--- src/rtl/pc_pkg.sv ---
// Shared types and constants for the RV32I program-counter generator.
package pc_pkg;

    typedef enum logic [1:0] {
        PC_INC    = 2'b00,
        PC_BRANCH = 2'b01,
        PC_JALR   = 2'b10,
        PC_TRAP   = 2'b11
    } pc_src_t;

    localparam int PC_STEP = 4;

endpackage

--- src/rtl/pc_target_sel.sv ---
// Combinational next-PC target formation: builds the four candidate targets,
// forces alignment and redirects misaligned branch/jalr targets to the trap vector.
module pc_target_sel
    import pc_pkg::*;
#(
    parameter int WIDTH = 32
) (
    input  logic [WIDTH-1:0] pc,
    input  logic [1:0]       pc_src,
    input  logic [WIDTH-1:0] imm_op,
    input  logic [WIDTH-1:0] jalr_target,
    input  logic [WIDTH-1:0] trap_vector,
    output logic [WIDTH-1:0] target,
    output logic             misalign,
    output logic             is_trap
);

    logic [WIDTH-1:0] inc_target;
    logic [WIDTH-1:0] branch_target;
    logic [WIDTH-1:0] jalr_aligned;
    logic [WIDTH-1:0] trap_aligned;
    logic             unused_low_bits;

    assign inc_target    = pc + WIDTH'(PC_STEP);
    assign branch_target = pc + imm_op;
    assign jalr_aligned  = {jalr_target[WIDTH-1:1], 1'b0};
    assign trap_aligned  = {trap_vector[WIDTH-1:2], 2'b00};

    // Bits discarded by alignment forcing are intentionally ignored.
    assign unused_low_bits = ^{jalr_target[0], trap_vector[1:0]};

    // NOTE: every output gets a default before the case so no latch is inferred.
    always_comb begin
        target   = inc_target;
        misalign = 1'b0;
        is_trap  = 1'b0;
        case (pc_src_t'(pc_src))
            PC_INC: begin
                target = inc_target;
            end
            PC_BRANCH: begin
                misalign = branch_target[1];
                target   = misalign ? trap_aligned : branch_target;
                is_trap  = misalign;
            end
            PC_JALR: begin
                misalign = jalr_aligned[1];
                target   = misalign ? trap_aligned : jalr_aligned;
                is_trap  = misalign;
            end
            PC_TRAP: begin
                target  = trap_aligned;
                is_trap = 1'b1;
            end
        endcase
    end

endmodule

--- src/rtl/pc_gen.sv ---
// Registered program-counter generator with fetch stall, pending-redirect buffer
// and misalignment trap. Optional retire counter built when PC_GEN_RETIRE_CNT_EN is defined.
module pc_gen
    import pc_pkg::*;
#(
    parameter int                WIDTH        = 32,
    parameter logic [WIDTH-1:0]  RESET_VECTOR = '0,
    parameter int                CNT_WIDTH    = 32
) (
    input  logic                 clk,
    input  logic                 rst_n,
    input  logic                 stall,
    input  logic [1:0]           PCsrc,
    input  logic [WIDTH-1:0]     ImmOp,
    input  logic [WIDTH-1:0]     jalr_target,
    input  logic [WIDTH-1:0]     trap_vector,
    output logic [WIDTH-1:0]     PC,
    output logic [WIDTH-1:0]     PC_plus4,
    output logic                 misaligned,
    output logic [CNT_WIDTH-1:0] retire_cnt
);

    logic [WIDTH-1:0] pc_q, pc_d;
    logic             pend_valid_q, pend_valid_d;
    logic [WIDTH-1:0] pend_target_q, pend_target_d;
    logic             pend_trap_q, pend_trap_d;
    logic             misaligned_q, misaligned_d;

    logic [WIDTH-1:0] sel_target;
    logic             sel_misalign;
    logic             sel_trap;
    logic             redirect;
    logic             keep_pending;

    pc_target_sel #(.WIDTH(WIDTH)) u_target_sel (
        .pc          (pc_q),
        .pc_src      (PCsrc),
        .imm_op      (ImmOp),
        .jalr_target (jalr_target),
        .trap_vector (trap_vector),
        .target      (sel_target),
        .misalign    (sel_misalign),
        .is_trap     (sel_trap)
    );

    assign redirect = (pc_src_t'(PCsrc) != PC_INC);
    // A buffered trap may only be displaced by another trap.
    assign keep_pending = pend_valid_q && pend_trap_q && !sel_trap;

    always_comb begin
        pc_d          = pc_q;
        pend_valid_d  = pend_valid_q;
        pend_target_d = pend_target_q;
        pend_trap_d   = pend_trap_q;
        misaligned_d  = redirect && sel_misalign;

        if (stall) begin
            if (redirect && !keep_pending) begin
                pend_valid_d  = 1'b1;
                pend_target_d = sel_target;
                pend_trap_d   = sel_trap;
            end
        end else begin
            pend_valid_d = 1'b0;
            pend_trap_d  = 1'b0;
            pc_d         = (pend_valid_q && !redirect) ? pend_target_q : sel_target;
        end
    end

    // NOTE: sequential state uses non-blocking assignments only, so every
    // register samples its pre-edge inputs regardless of statement order.
    always_ff @(posedge clk or negedge rst_n) begin
        if (!rst_n) begin
            pc_q          <= RESET_VECTOR;
            pend_valid_q  <= 1'b0;
            pend_target_q <= '0;
            pend_trap_q   <= 1'b0;
            misaligned_q  <= 1'b0;
        end else begin
            pc_q          <= pc_d;
            pend_valid_q  <= pend_valid_d;
            pend_target_q <= pend_target_d;
            pend_trap_q   <= pend_trap_d;
            misaligned_q  <= misaligned_d;
        end
    end

`ifdef PC_GEN_RETIRE_CNT_EN
    logic [CNT_WIDTH-1:0] retire_cnt_q;

    always_ff @(posedge clk or negedge rst_n) begin
        if (!rst_n) begin
            retire_cnt_q <= '0;
        end else if (!stall) begin
            retire_cnt_q <= retire_cnt_q + 1'b1;
        end
    end

    assign retire_cnt = retire_cnt_q;
`else
    assign retire_cnt = '0;
`endif

    assign PC         = pc_q;
    assign PC_plus4   = pc_q + WIDTH'(PC_STEP);
    assign misaligned = misaligned_q;

endmodule

--- config.mk ---
export PLATFORM = ihp-sg13g2
export DESIGN_NAME = pc_gen
export DESIGN_NICKNAME = d
export VERILOG_FILES = /design/src/rtl/pc_pkg.sv /design/src/rtl/pc_target_sel.sv /design/src/rtl/pc_gen.sv
export SDC_FILE = /design/constraint.sdc
export NUM_CORES = 1
export LEC_CHECK = 0
export BUFFER_PORTS_ARGS = -buffer_cell sg13g2_buf_2
export CELL_PAD_IN_SITES_DETAIL_PLACEMENT = 0
export CELL_PAD_IN_SITES_GLOBAL_PLACEMENT = 2
export CORE_ASPECT_RATIO = 2
export CORE_MARGIN = 20
export CORE_UTILIZATION = 38
export DETAILED_ROUTE_END_ITERATION = 16
export GPL_ROUTABILITY_DRIVEN = 0
export PLACE_DENSITY = 0.95
export SLEW_MARGIN = 20
export SYNTH_ARGS = -nofsm -noshare
export SYNTH_HDL_FRONTEND = slang
export SYNTH_HIERARCHICAL = 1
export SYNTH_SLANG_ARGS = --single-unit
--- constraint.sdc ---
create_clock -name clk -period 7.35 [get_ports clk]
set_clock_uncertainty 0.2 [all_clocks]
set_input_delay 0.735 -clock clk [delete_from_list [all_inputs] [get_ports clk]]
set_output_delay 0.735 -clock clk [all_outputs]
set_load 0.1 [all_outputs]
* Word-level counts from Yosys, hierarchy flattened *
Cells that the tools add are included.

storage, ports and cells
  flip-flop bits (word level) = 67
  input bits = 101
  output and inout bits = 97

cells by class
  mux-type cells = 10
  $add $sub $neg = 2
  eq/ne operators = 4
  reduce and logical (&&, ||, !) cells = 11

operators by type and width
  operator                                             number
  one-hot mux 32 bit (4 select lines)                  1
  2-to-1 mux 32 bit                                    3
  adder 32 x 3 -> 32 bit, second input constant        1
  adder 32 bit                                         1
  logical AND 1 bit                                    5
  equality test 2 bit, second input constant           2
  2-to-1 mux 1 bit                                     4
  logical NOT 1 bit                                    3
  one-hot mux 1 bit (3 select lines)                   1
  equality test 2 x 1 -> 1 bit, second input constant  1
  logical NOT 2 bit                                    1
  != test 2 x 1 -> 1 bit, second input constant        1
  one-hot mux 1 bit (2 select lines)                   1
  AND reduction 2 bit                                  1
  nonzero test 2 bit                                   1

* Logic depth before layout (Yosys ltp) *
Gate-level depths: netlist (run 1).

  word-level depth = 8
  gate-level depth with buffers = 18
  gate-level depth less buffers = 14

* Hierarchy *
Netlist (run 1), hierarchy kept.

modules (own cells, without submodules)
  module         cells an instance  seq. area each (µm²)  instances  area each (µm²)
  pc_gen         308                3282.2                1          6564.5
  pc_target_sel  566                0.0                   1          5981.5

* Worst setup path after synthesis (run 1) *
OpenSTA, ideal clock, no wires.

  kind = reg-to-reg
  from = register pc_q[3] (netlist: PC[3])
  to = register pc_q[31] (netlist: PC[31])
  slack = 4.279 ns
  stages on the path, launching flop included = 19
  path buffers = 4
  arrival = 2.744 ns
  cells stage by stage = dfrbpq_1 -> buf_16 -> and4_1 -> buf_8 -> and4_1 -> buf_8 -> and4_2 -> nand4_1 -> buf_4 -> nor3_2 -> and3_2 -> and2_2 -> nand3_1 -> nand2_1 -> o21ai_1 -> a221oi_1 -> o21ai_1 -> mux2_1 -> mux2_1

on the way
  longest elaborated chain between the ends = 4
  elaborated cells between the ends (all ways) = 5

ends and longest elaborated chain
  element                                RTL line             source
  start: declaration                     pc_gen.sv:23         logic [WIDTH-1:0] pc_q, pc_d;
  start signal: assignment               pc_gen.sv:80         pc_q <= pc_d;
  adder 32 bit                           pc_target_sel.sv:25  assign branch_target = pc + imm_op;
  2-to-1 mux 32 bit                      pc_target_sel.sv:43  target = misalign ? trap_aligned : branch_target;
  one-hot mux 32 bit (4 select lines) *  pc_target_sel.sv:37  case (pc_src_t'(pc_src))
  via sel_target[31]                     pc_gen.sv:29         logic [WIDTH-1:0] sel_target;
  2-to-1 mux 32 bit *                    pc_gen.sv:66         pc_d = (pend_valid_q && !redirect) ? pend_target_q : sel_target;

Mark *: on every way through the listed nets, which the timed path passes. The rest lies on a longest branch.
A chain may end at the register's enable or synchronous reset.

* Final worst setup path (run 1) *
  from = input ImmOp[0]
  to = register pc_q[31] (netlist: PC[31])

on the way
  longest elaborated chain between the ends = 4

ends and longest elaborated chain
  element                              RTL line             source
  start: declaration                   pc_gen.sv:14         input logic [WIDTH-1:0] ImmOp,
  adder 32 bit                         pc_target_sel.sv:25
  2-to-1 mux 32 bit                    pc_target_sel.sv:43
  one-hot mux 32 bit (4 select lines)  pc_target_sel.sv:37
  via sel_target[31]                   pc_gen.sv:29
  2-to-1 mux 32 bit                    pc_gen.sv:66

The timed path passes the listed nets, and every way through them passes these cells.

==> results.txt, run 1 <==
Worst-Margin Slew -> 0.544 ns
Worst reg2reg path startpoint -> PC[8]
Metal2 WL -> 17.5 mm
Crit. End Element -> flop
Die area -> 50000 µm²
Finished Core Util -> 44.3%
DR WL Metal3 -> 14.6 mm
Total grt overflow -> 0
Critical Path RT -> 7.32 ns
Hold WC Path Type -> flop to flop
Input/output buffers -> 162
CP Depth -> 15
Reg-to-reg endpoint -> PC[31]
Status -> finished with violations
Clock sinks -> 67
Nets -> 1158
Final hold vios -> 0
Metal4 WL -> 884 µm
Fmax -> 269 MHz
DR WL/cell -> 30.9 µm
Filler Cell Count -> 2073
Maximum VDD drop -> 2.41 mV
Core area -> 32500 µm²
Pre-CTS setup slack -> 3.32 ns
Pin count of the biggest net entering global routing -> 17
Avg Inst Size Synth -> 14.4 µm²
Inst Count DP -> 1038
Placed inst area -> 13600 µm²
Final worst-path cycle share -> 50.7%
First-pass GRT wire length -> 48.7 mm
Antenna diodes -> 0
Most frequent cells in the layout -> buf_2 (162), mux2_1 (98), buf_1 (80), xnor2_1 (76), o21ai_1 (72)
R2R Setup Slk -> 3.87 ns
Setup ws final -> 3.63 ns
Num CTS Buffers -> 17
Share of post-route cells with drive strength above 1 -> 18.7%
Max-fanout violation count -> 1
Post_cts resized -> 0
Total Routed Length -> 33.0 mm
Routed vias/inst -> 6.17
GRT Total Usage -> 8.83%
Failing checks -> max-fanout violations
CP bufs+invs -> 1
CP Capture Point -> PC[31]
Critical-path cell list -> buf_2 > a21o_1 > a221oi_1 > nor4_1 > o21ai_1 > nand4_1 > o21ai_1 > a21oi_1 > a221oi_1 > a21oi_1 > nor4_1 > mux2_1 > o21ai_1 > mux2_1 > mux2_1
Worst slew margin -> 78.3%
Commonest non-fill, non-tap cell in the layout -> buf_2
RSZ-0062 raised after global routing -> no
CP delay by family, top -> compound AO/OA/AOI/OAI gates
Clk slew on worst S/H paths -> 0.03 ns
#FFs+latches synth -> 67
CP Launch Point -> ImmOp[0]
Die height -> 297 µm
Iteration-0 DRC Markers -> 386
CP max stage cell -> a221oi_1
Pwr Density -> 147 nW/µm²
Setup violation total in the final timing report -> 0
Final instance area -> 14400 µm²
ANT nets after route -> 0
H-tree Lvls -> 4
Rows -> 67
Synthesized instance count -> 874
CP Max Fanout -> 6
Effective utilization at floorplan -> 38.7%
Kind of critical path -> primary input to flop
CTS tree -> built
Synthesis-to-finish area growth -> 14.6%
Vias after detailed routing -> 6586
Yosys Warn Count -> 4
Clk Latency, worst-skew pair -> 0.29 ns
Tapcells -> 0
P_leak -> 1200 nW
Worst EP arrival -> 3.70 ns
Sequential share of the synthesized area -> 26.2%
Initial antenna violation count -> 0
Reg2Reg Depth -> 15
CP max stage delay -> 0.47 ns
CTS hold repair buffers -> 0
Type of origin of the critical path -> primary input
Clk buf depth -> 2
Finished Layout Cells -> 1068
Primary FF master, synth -> dfrbpq_1
Cell Area, Synth -> 12500 µm²
Number of max-cap violations -> 0
I/O pin total -> 198
Slew Limit Fails -> 0
Final min period -> 3.72 ns
DP HPWL -> 27.8 mm
Chip Width -> 168 µm
Yosys cell types -> 40
DRC viols -> 0
Setup repair bufs after CTS -> 0
Root Driver -> buf_8
Vias in the first global route -> 6658
Fin Setup TNS -> 0 ns
DR pass1 iterations -> 4
## cell usage after synthesis, types with 7 or more instances
cell      count  area, µm²
buf_4        17        247
a21oi_1      30        272
or2_1        16        145
nor3_1       18        163
nor3_2        7        114
mux2_1       98       1780
nand2_1      55        399
xor2_1       32        464
inv_1        41        223
nand3_1      43        390
a22oi_1      16        174
nor4_2        7        152
o21ai_1      72        653
nor2_1       61        443
nand4_1      15        163
and3_1        7       88.9
and2_1       18        163
xnor2_1      76       1100
dfrbpq_1     67       3280
buf_8        16        377
buf_1        69        501
a221oi_1     33        479
nand2b_1      8       72.6
a21o_1       11        140
## kinds of logic (layout without fill, tap and decap cells)
| logic type | Yosys count | count (layout) | share of synthesized area [%] |
|---|---|---|---|
| other | 1 | 32 | 0.0578 |
| multiplexers | 99 | 99 | 14.3 |
| XOR/XNOR | 108 | 108 | 12.5 |
| buffers and inverters | 150 | 313 | 11.8 |
| AO/OA/AOI/OAI | 162 | 162 | 13.7 |
| AND/OR/NAND/NOR | 287 | 287 | 21.4 |
| flip-flops | 67 | 67 | 26.2 |
## cell type report
cell class                      instances  area [µm²]  share of cell area, %
Clock buffer                           17         749                   5.21
Clock inverter                         13        70.8                  0.492
Multi-Input combinational cell        656        7770                   54.1
Inverter                               41         223                   1.55
Sequential cell                        67        3280                   22.8
Tie cell                               32         232                   1.61
Timing Repair Buffer                  242        2050                   14.3
## state kept, by name (all words and copies together) (netlist names)
| register | flops |
|---|---|
| PC | 32 |
| misaligned | 1 |
| pend_target_q | 32 |
| pend_trap_q | 1 |
| pend_valid_q | 1 |
## per-layer routing
metal | up-vias | share of wire, % | global-route usage, %
Metal5 | - | 0 | 0
Metal2 | 3041 | 53 | 23.1
Metal1 | 3418 | - | -
Metal4 | 0 | 2.7 | 0.0270
Metal3 | 127 | 44 | 13.3
## worst min path at each step
stage	start	slack, ns	cells after the start	to
after global placement	pend_trap_q	0.09	2	pend_trap_q
after global routing	pend_target_q[3]	0.13	1	pend_target_q[3]
after floorplan	pend_trap_q	0.08	2	pend_trap_q
final	pend_target_q[7]	0.12	1	pend_target_q[7]
after detailed placement	pend_trap_q	0.11	2	pend_trap_q
after CTS	pend_target_q[7]	0.12	1	pend_target_q[7]
## power breakdown
| part | switching [mW] | internal [mW] | total (mW) |
|---|---|---|---|
| logic | 0.679 | 0.294 | 0.973 |
| clock network | 0.133 | 0.330 | 0.464 |
| registers | 0.0625 | 0.611 | 0.674 |
| total | 0.874 | 1.24 | 2.11 |
## worst register-to-register path, delay by kind of cell, from the launching register on
family                    cells  stage delay [ns]
buffers and inverters         1             0.19
DFF                           1             0.27
AOI/OAI and AO/OA             6             1.31
xor gates and xnor gates      1             0.14
and+or+nand+nor               4             0.82
muxes                         3             0.44
## stage by stage
stage,hold WS [ns],total power [mW]
detailed placement,0.107,1.65
finish,0.116,2.11
global placement,0.0949,1.64
CTS,0.119,2.12
floorplan,0.0824,1.48
global route,0.125,2.20
Power figures use the tool's default switching activity.
==> inputs of run 2 (changes only) <==
--- a/config.mk
+++ b/config.mk
@@ -10,10 +10,10 @@
 export CELL_PAD_IN_SITES_GLOBAL_PLACEMENT = 2
 export CORE_ASPECT_RATIO = 2
 export CORE_MARGIN = 20
-export CORE_UTILIZATION = 38
+export CORE_UTILIZATION = 31
 export DETAILED_ROUTE_END_ITERATION = 16
 export GPL_ROUTABILITY_DRIVEN = 0
-export PLACE_DENSITY = 0.95
+export PLACE_DENSITY = 0.86
 export SLEW_MARGIN = 20
 export SYNTH_ARGS = -nofsm -noshare
 export SYNTH_HDL_FRONTEND = slang
==> constraint.sdc (replaced) <==
create_clock -name clk -period 3.35 [get_ports clk]
set_clock_uncertainty 0.2 [all_clocks]
set_input_delay 0.335 -clock clk [delete_from_list [all_inputs] [get_ports clk]]
set_output_delay 0.335 -clock clk [all_outputs]
set_load 0.1 [all_outputs]
==> results.txt, run 2 (synthesis results as in run 1) <==
Initial antenna violation count -> 0 (unchanged)
Failing checks -> max-fanout violations
H-tree Lvls -> 4 (unchanged)
CP max stage delay -> 0.34 ns (-0.13 ns)
Die area -> 59100 µm² (+18%)
Final instance area -> 14500 µm² (+0.85%)
Clock sinks -> 67 (unchanged)
Fin Setup TNS -> 0 ns (unchanged)
Type of origin of the critical path -> flop
Critical-path cell list -> buf_1 > nand3_1 > o21ai_1 > and2_1 > o21ai_1 > nand4_1 > o21ai_1 > a21oi_1 > a221oi_1 > buf_2 > a21oi_1 > nor4_1 > mux2_1 > o21ai_1 > mux2_1 > mux2_1
Nets -> 1170 (+1.0%)
Final worst-path cycle share -> 93.5%
Fmax -> 319 MHz
Rows -> 74 (+10%)
Max-fanout violation count -> 1 (unchanged)
CTS hold repair buffers -> 0 (unchanged)
ANT nets after route -> 0 (unchanged)
Effective utilization at floorplan -> 31.6% (-7.1 points)
Worst-Margin Slew -> 0.543 ns (-0.00120 ns)
Antenna diodes -> 0 (unchanged)
Clk buf depth -> 2 (unchanged)
Num CTS Buffers -> 17 (unchanged)
Chip Width -> 182 µm (+8.2%)
Crit. End Element -> flop
Total grt overflow -> 0 (unchanged)
Tapcells -> 0 (unchanged)
Vias after detailed routing -> 6664 (+1.2%)
Pwr Density -> 323 nW/µm² (+120%)
First-pass GRT wire length -> 49.8 mm (+2.3%)
DP HPWL -> 28.6 mm (+2.7%)
I/O pin total -> 198 (unchanged)
Input/output buffers -> 162 (unchanged)
Commonest non-fill, non-tap cell in the layout -> buf_2
Share of post-route cells with drive strength above 1 -> 18.7% (-0.023 points)
Maximum VDD drop -> 8.43 mV (+250%)
Most frequent cells in the layout -> buf_2 (163), mux2_1 (98), buf_1 (91), xnor2_1 (76), o21ai_1 (72)
Vias in the first global route -> 6711 (+0.80%)
P_leak -> 1640 nW (+37%)
Clk Latency, worst-skew pair -> 0.21 ns (-0.08 ns)
Placed inst area -> 13600 µm² (+0.66%)
Routed vias/inst -> 6.17 (about the same)
DR WL/cell -> 31.7 µm (+2.8%)
Final min period -> 3.13 ns
CP Max Fanout -> 7 (+1)
Total Routed Length -> 34.3 mm (+4.0%)
Kind of critical path -> flop to flop
Iteration-0 DRC Markers -> 371 (-3.9%)
RSZ-0062 raised after global routing -> no
Root Driver -> buf_16
Most Frequent Cell on Critical Path -> o21ai_1
Clk slew on worst S/H paths -> 0.02 ns (about the same)
Hold WC Path Type -> flop to flop
DR pass1 iterations -> 4 (unchanged)
Critical Path RT -> 3.25 ns (-4.07 ns)
Status -> finished with violations
Synthesis-to-finish area growth -> 15.6%
Final hold vios -> 0 (unchanged)
Pin count of the biggest net entering global routing -> 17 (unchanged)
DRC viols -> 0 (unchanged)
Setup repair bufs after CTS -> 0 (unchanged)
GRT Total Usage -> 7.63% (-1.2 points)
Setup violation total in the final timing report -> 0 (unchanged)
CTS tree -> built
Slew Limit Fails -> 0 (unchanged)
Worst slew margin -> 78.4% (about the same)
Worst EP arrival -> 3.03 ns (-0.67 ns)
CP max stage cell -> o21ai_1
Die height -> 325 µm (+9.3%)
Number of max-cap violations -> 0 (unchanged)
Core area -> 39700 µm² (+22%)
[run 2: cell count changes in the layout (fill, tap and decap cells not counted), sizes merged]
cell	change
buf	+12
[run 2: worst paths after layout]
| path | slack, ns | depth (start not counted) | end | start |
|---|---|---|---|---|
| hold / removal | 0.11 | 2 | pend_trap_q | pend_trap_q |
| setup reg to reg | 0.22 | 16 | PC[31] | PC[8] |
| max in group asynchronous | 1.94 | 4 | pend_target_q[10] | rst_n |
| hold reg to reg | 0.11 | 2 | pend_trap_q | pend_trap_q |
| min in group asynchronous | 0.17 | 1 | PC[26] | rst_n |
| setup / recovery | 0.22 | 16 | PC[31] | PC[8] |
[run 2: repair_timing]
item	in CTS	in global routing
hold endpoints to repair	0	0
gates resized for setup	0	1
setup endpoints to repair	0	1
[run 2: area by class of cell]
class                      instances  area, µm²
fill                            2654      25200
multi-input combinational        656       7780
sequential                        67       3280
timing repair buffer             254       2140
clock buffer                      17        771
tie                               32        232
inverter                          41        223
clock inverter                    13       70.8
[run 2: worst max-delay path: cells and delay by family, from the launching register on]
| family | cells | cell delay, ns |
|---|---|---|
| compound gates | 7 | 1.09 |
| mux | 3 | 0.44 |
| simple gates | 4 | 0.68 |
| buf+inv | 2 | 0.35 |
| flops | 1 | 0.24 |
[run 2: through the flow]
step | hold slack, ns | worst slack, ns | total power [mW] | util, % | std cells
floorplan | 0.0824 | 0.279 | 3.24 | - | 905
global placement | 0.0942 | 0.0802 | 3.63 | 34.3 | 1050
detailed placement | 0.102 | 0.0784 | 3.64 | 34.3 | 1050
CTS | 0.108 | 0.235 | 4.70 | 36.5 | 1080
global route | 0.123 | 0.0244 | 4.90 | 36.5 | 1080
finish | 0.109 | 0.217 | 4.69 | 36.5 | 1080
[run 2: power breakdown]
group	internal (mW)	switching, mW	total (mW)
sequential	1.34	0.126	1.47
clock	0.742	0.303	1.05
combinational	0.658	1.51	2.17
total	2.74	1.94	4.69
[run 2: metal layers]
| layer | global-route usage [%] | vias up | wire length, µm |
|---|---|---|---|
| Metal1 | - | 3436 | - |
| Metal2 | 20.6 | 3121 | 19300 |
| Metal3 | 10.8 | 107 | 14300 |
| Metal4 | 0.209 | 0 | 757 |
| Metal5 | 0 | - | 0 |
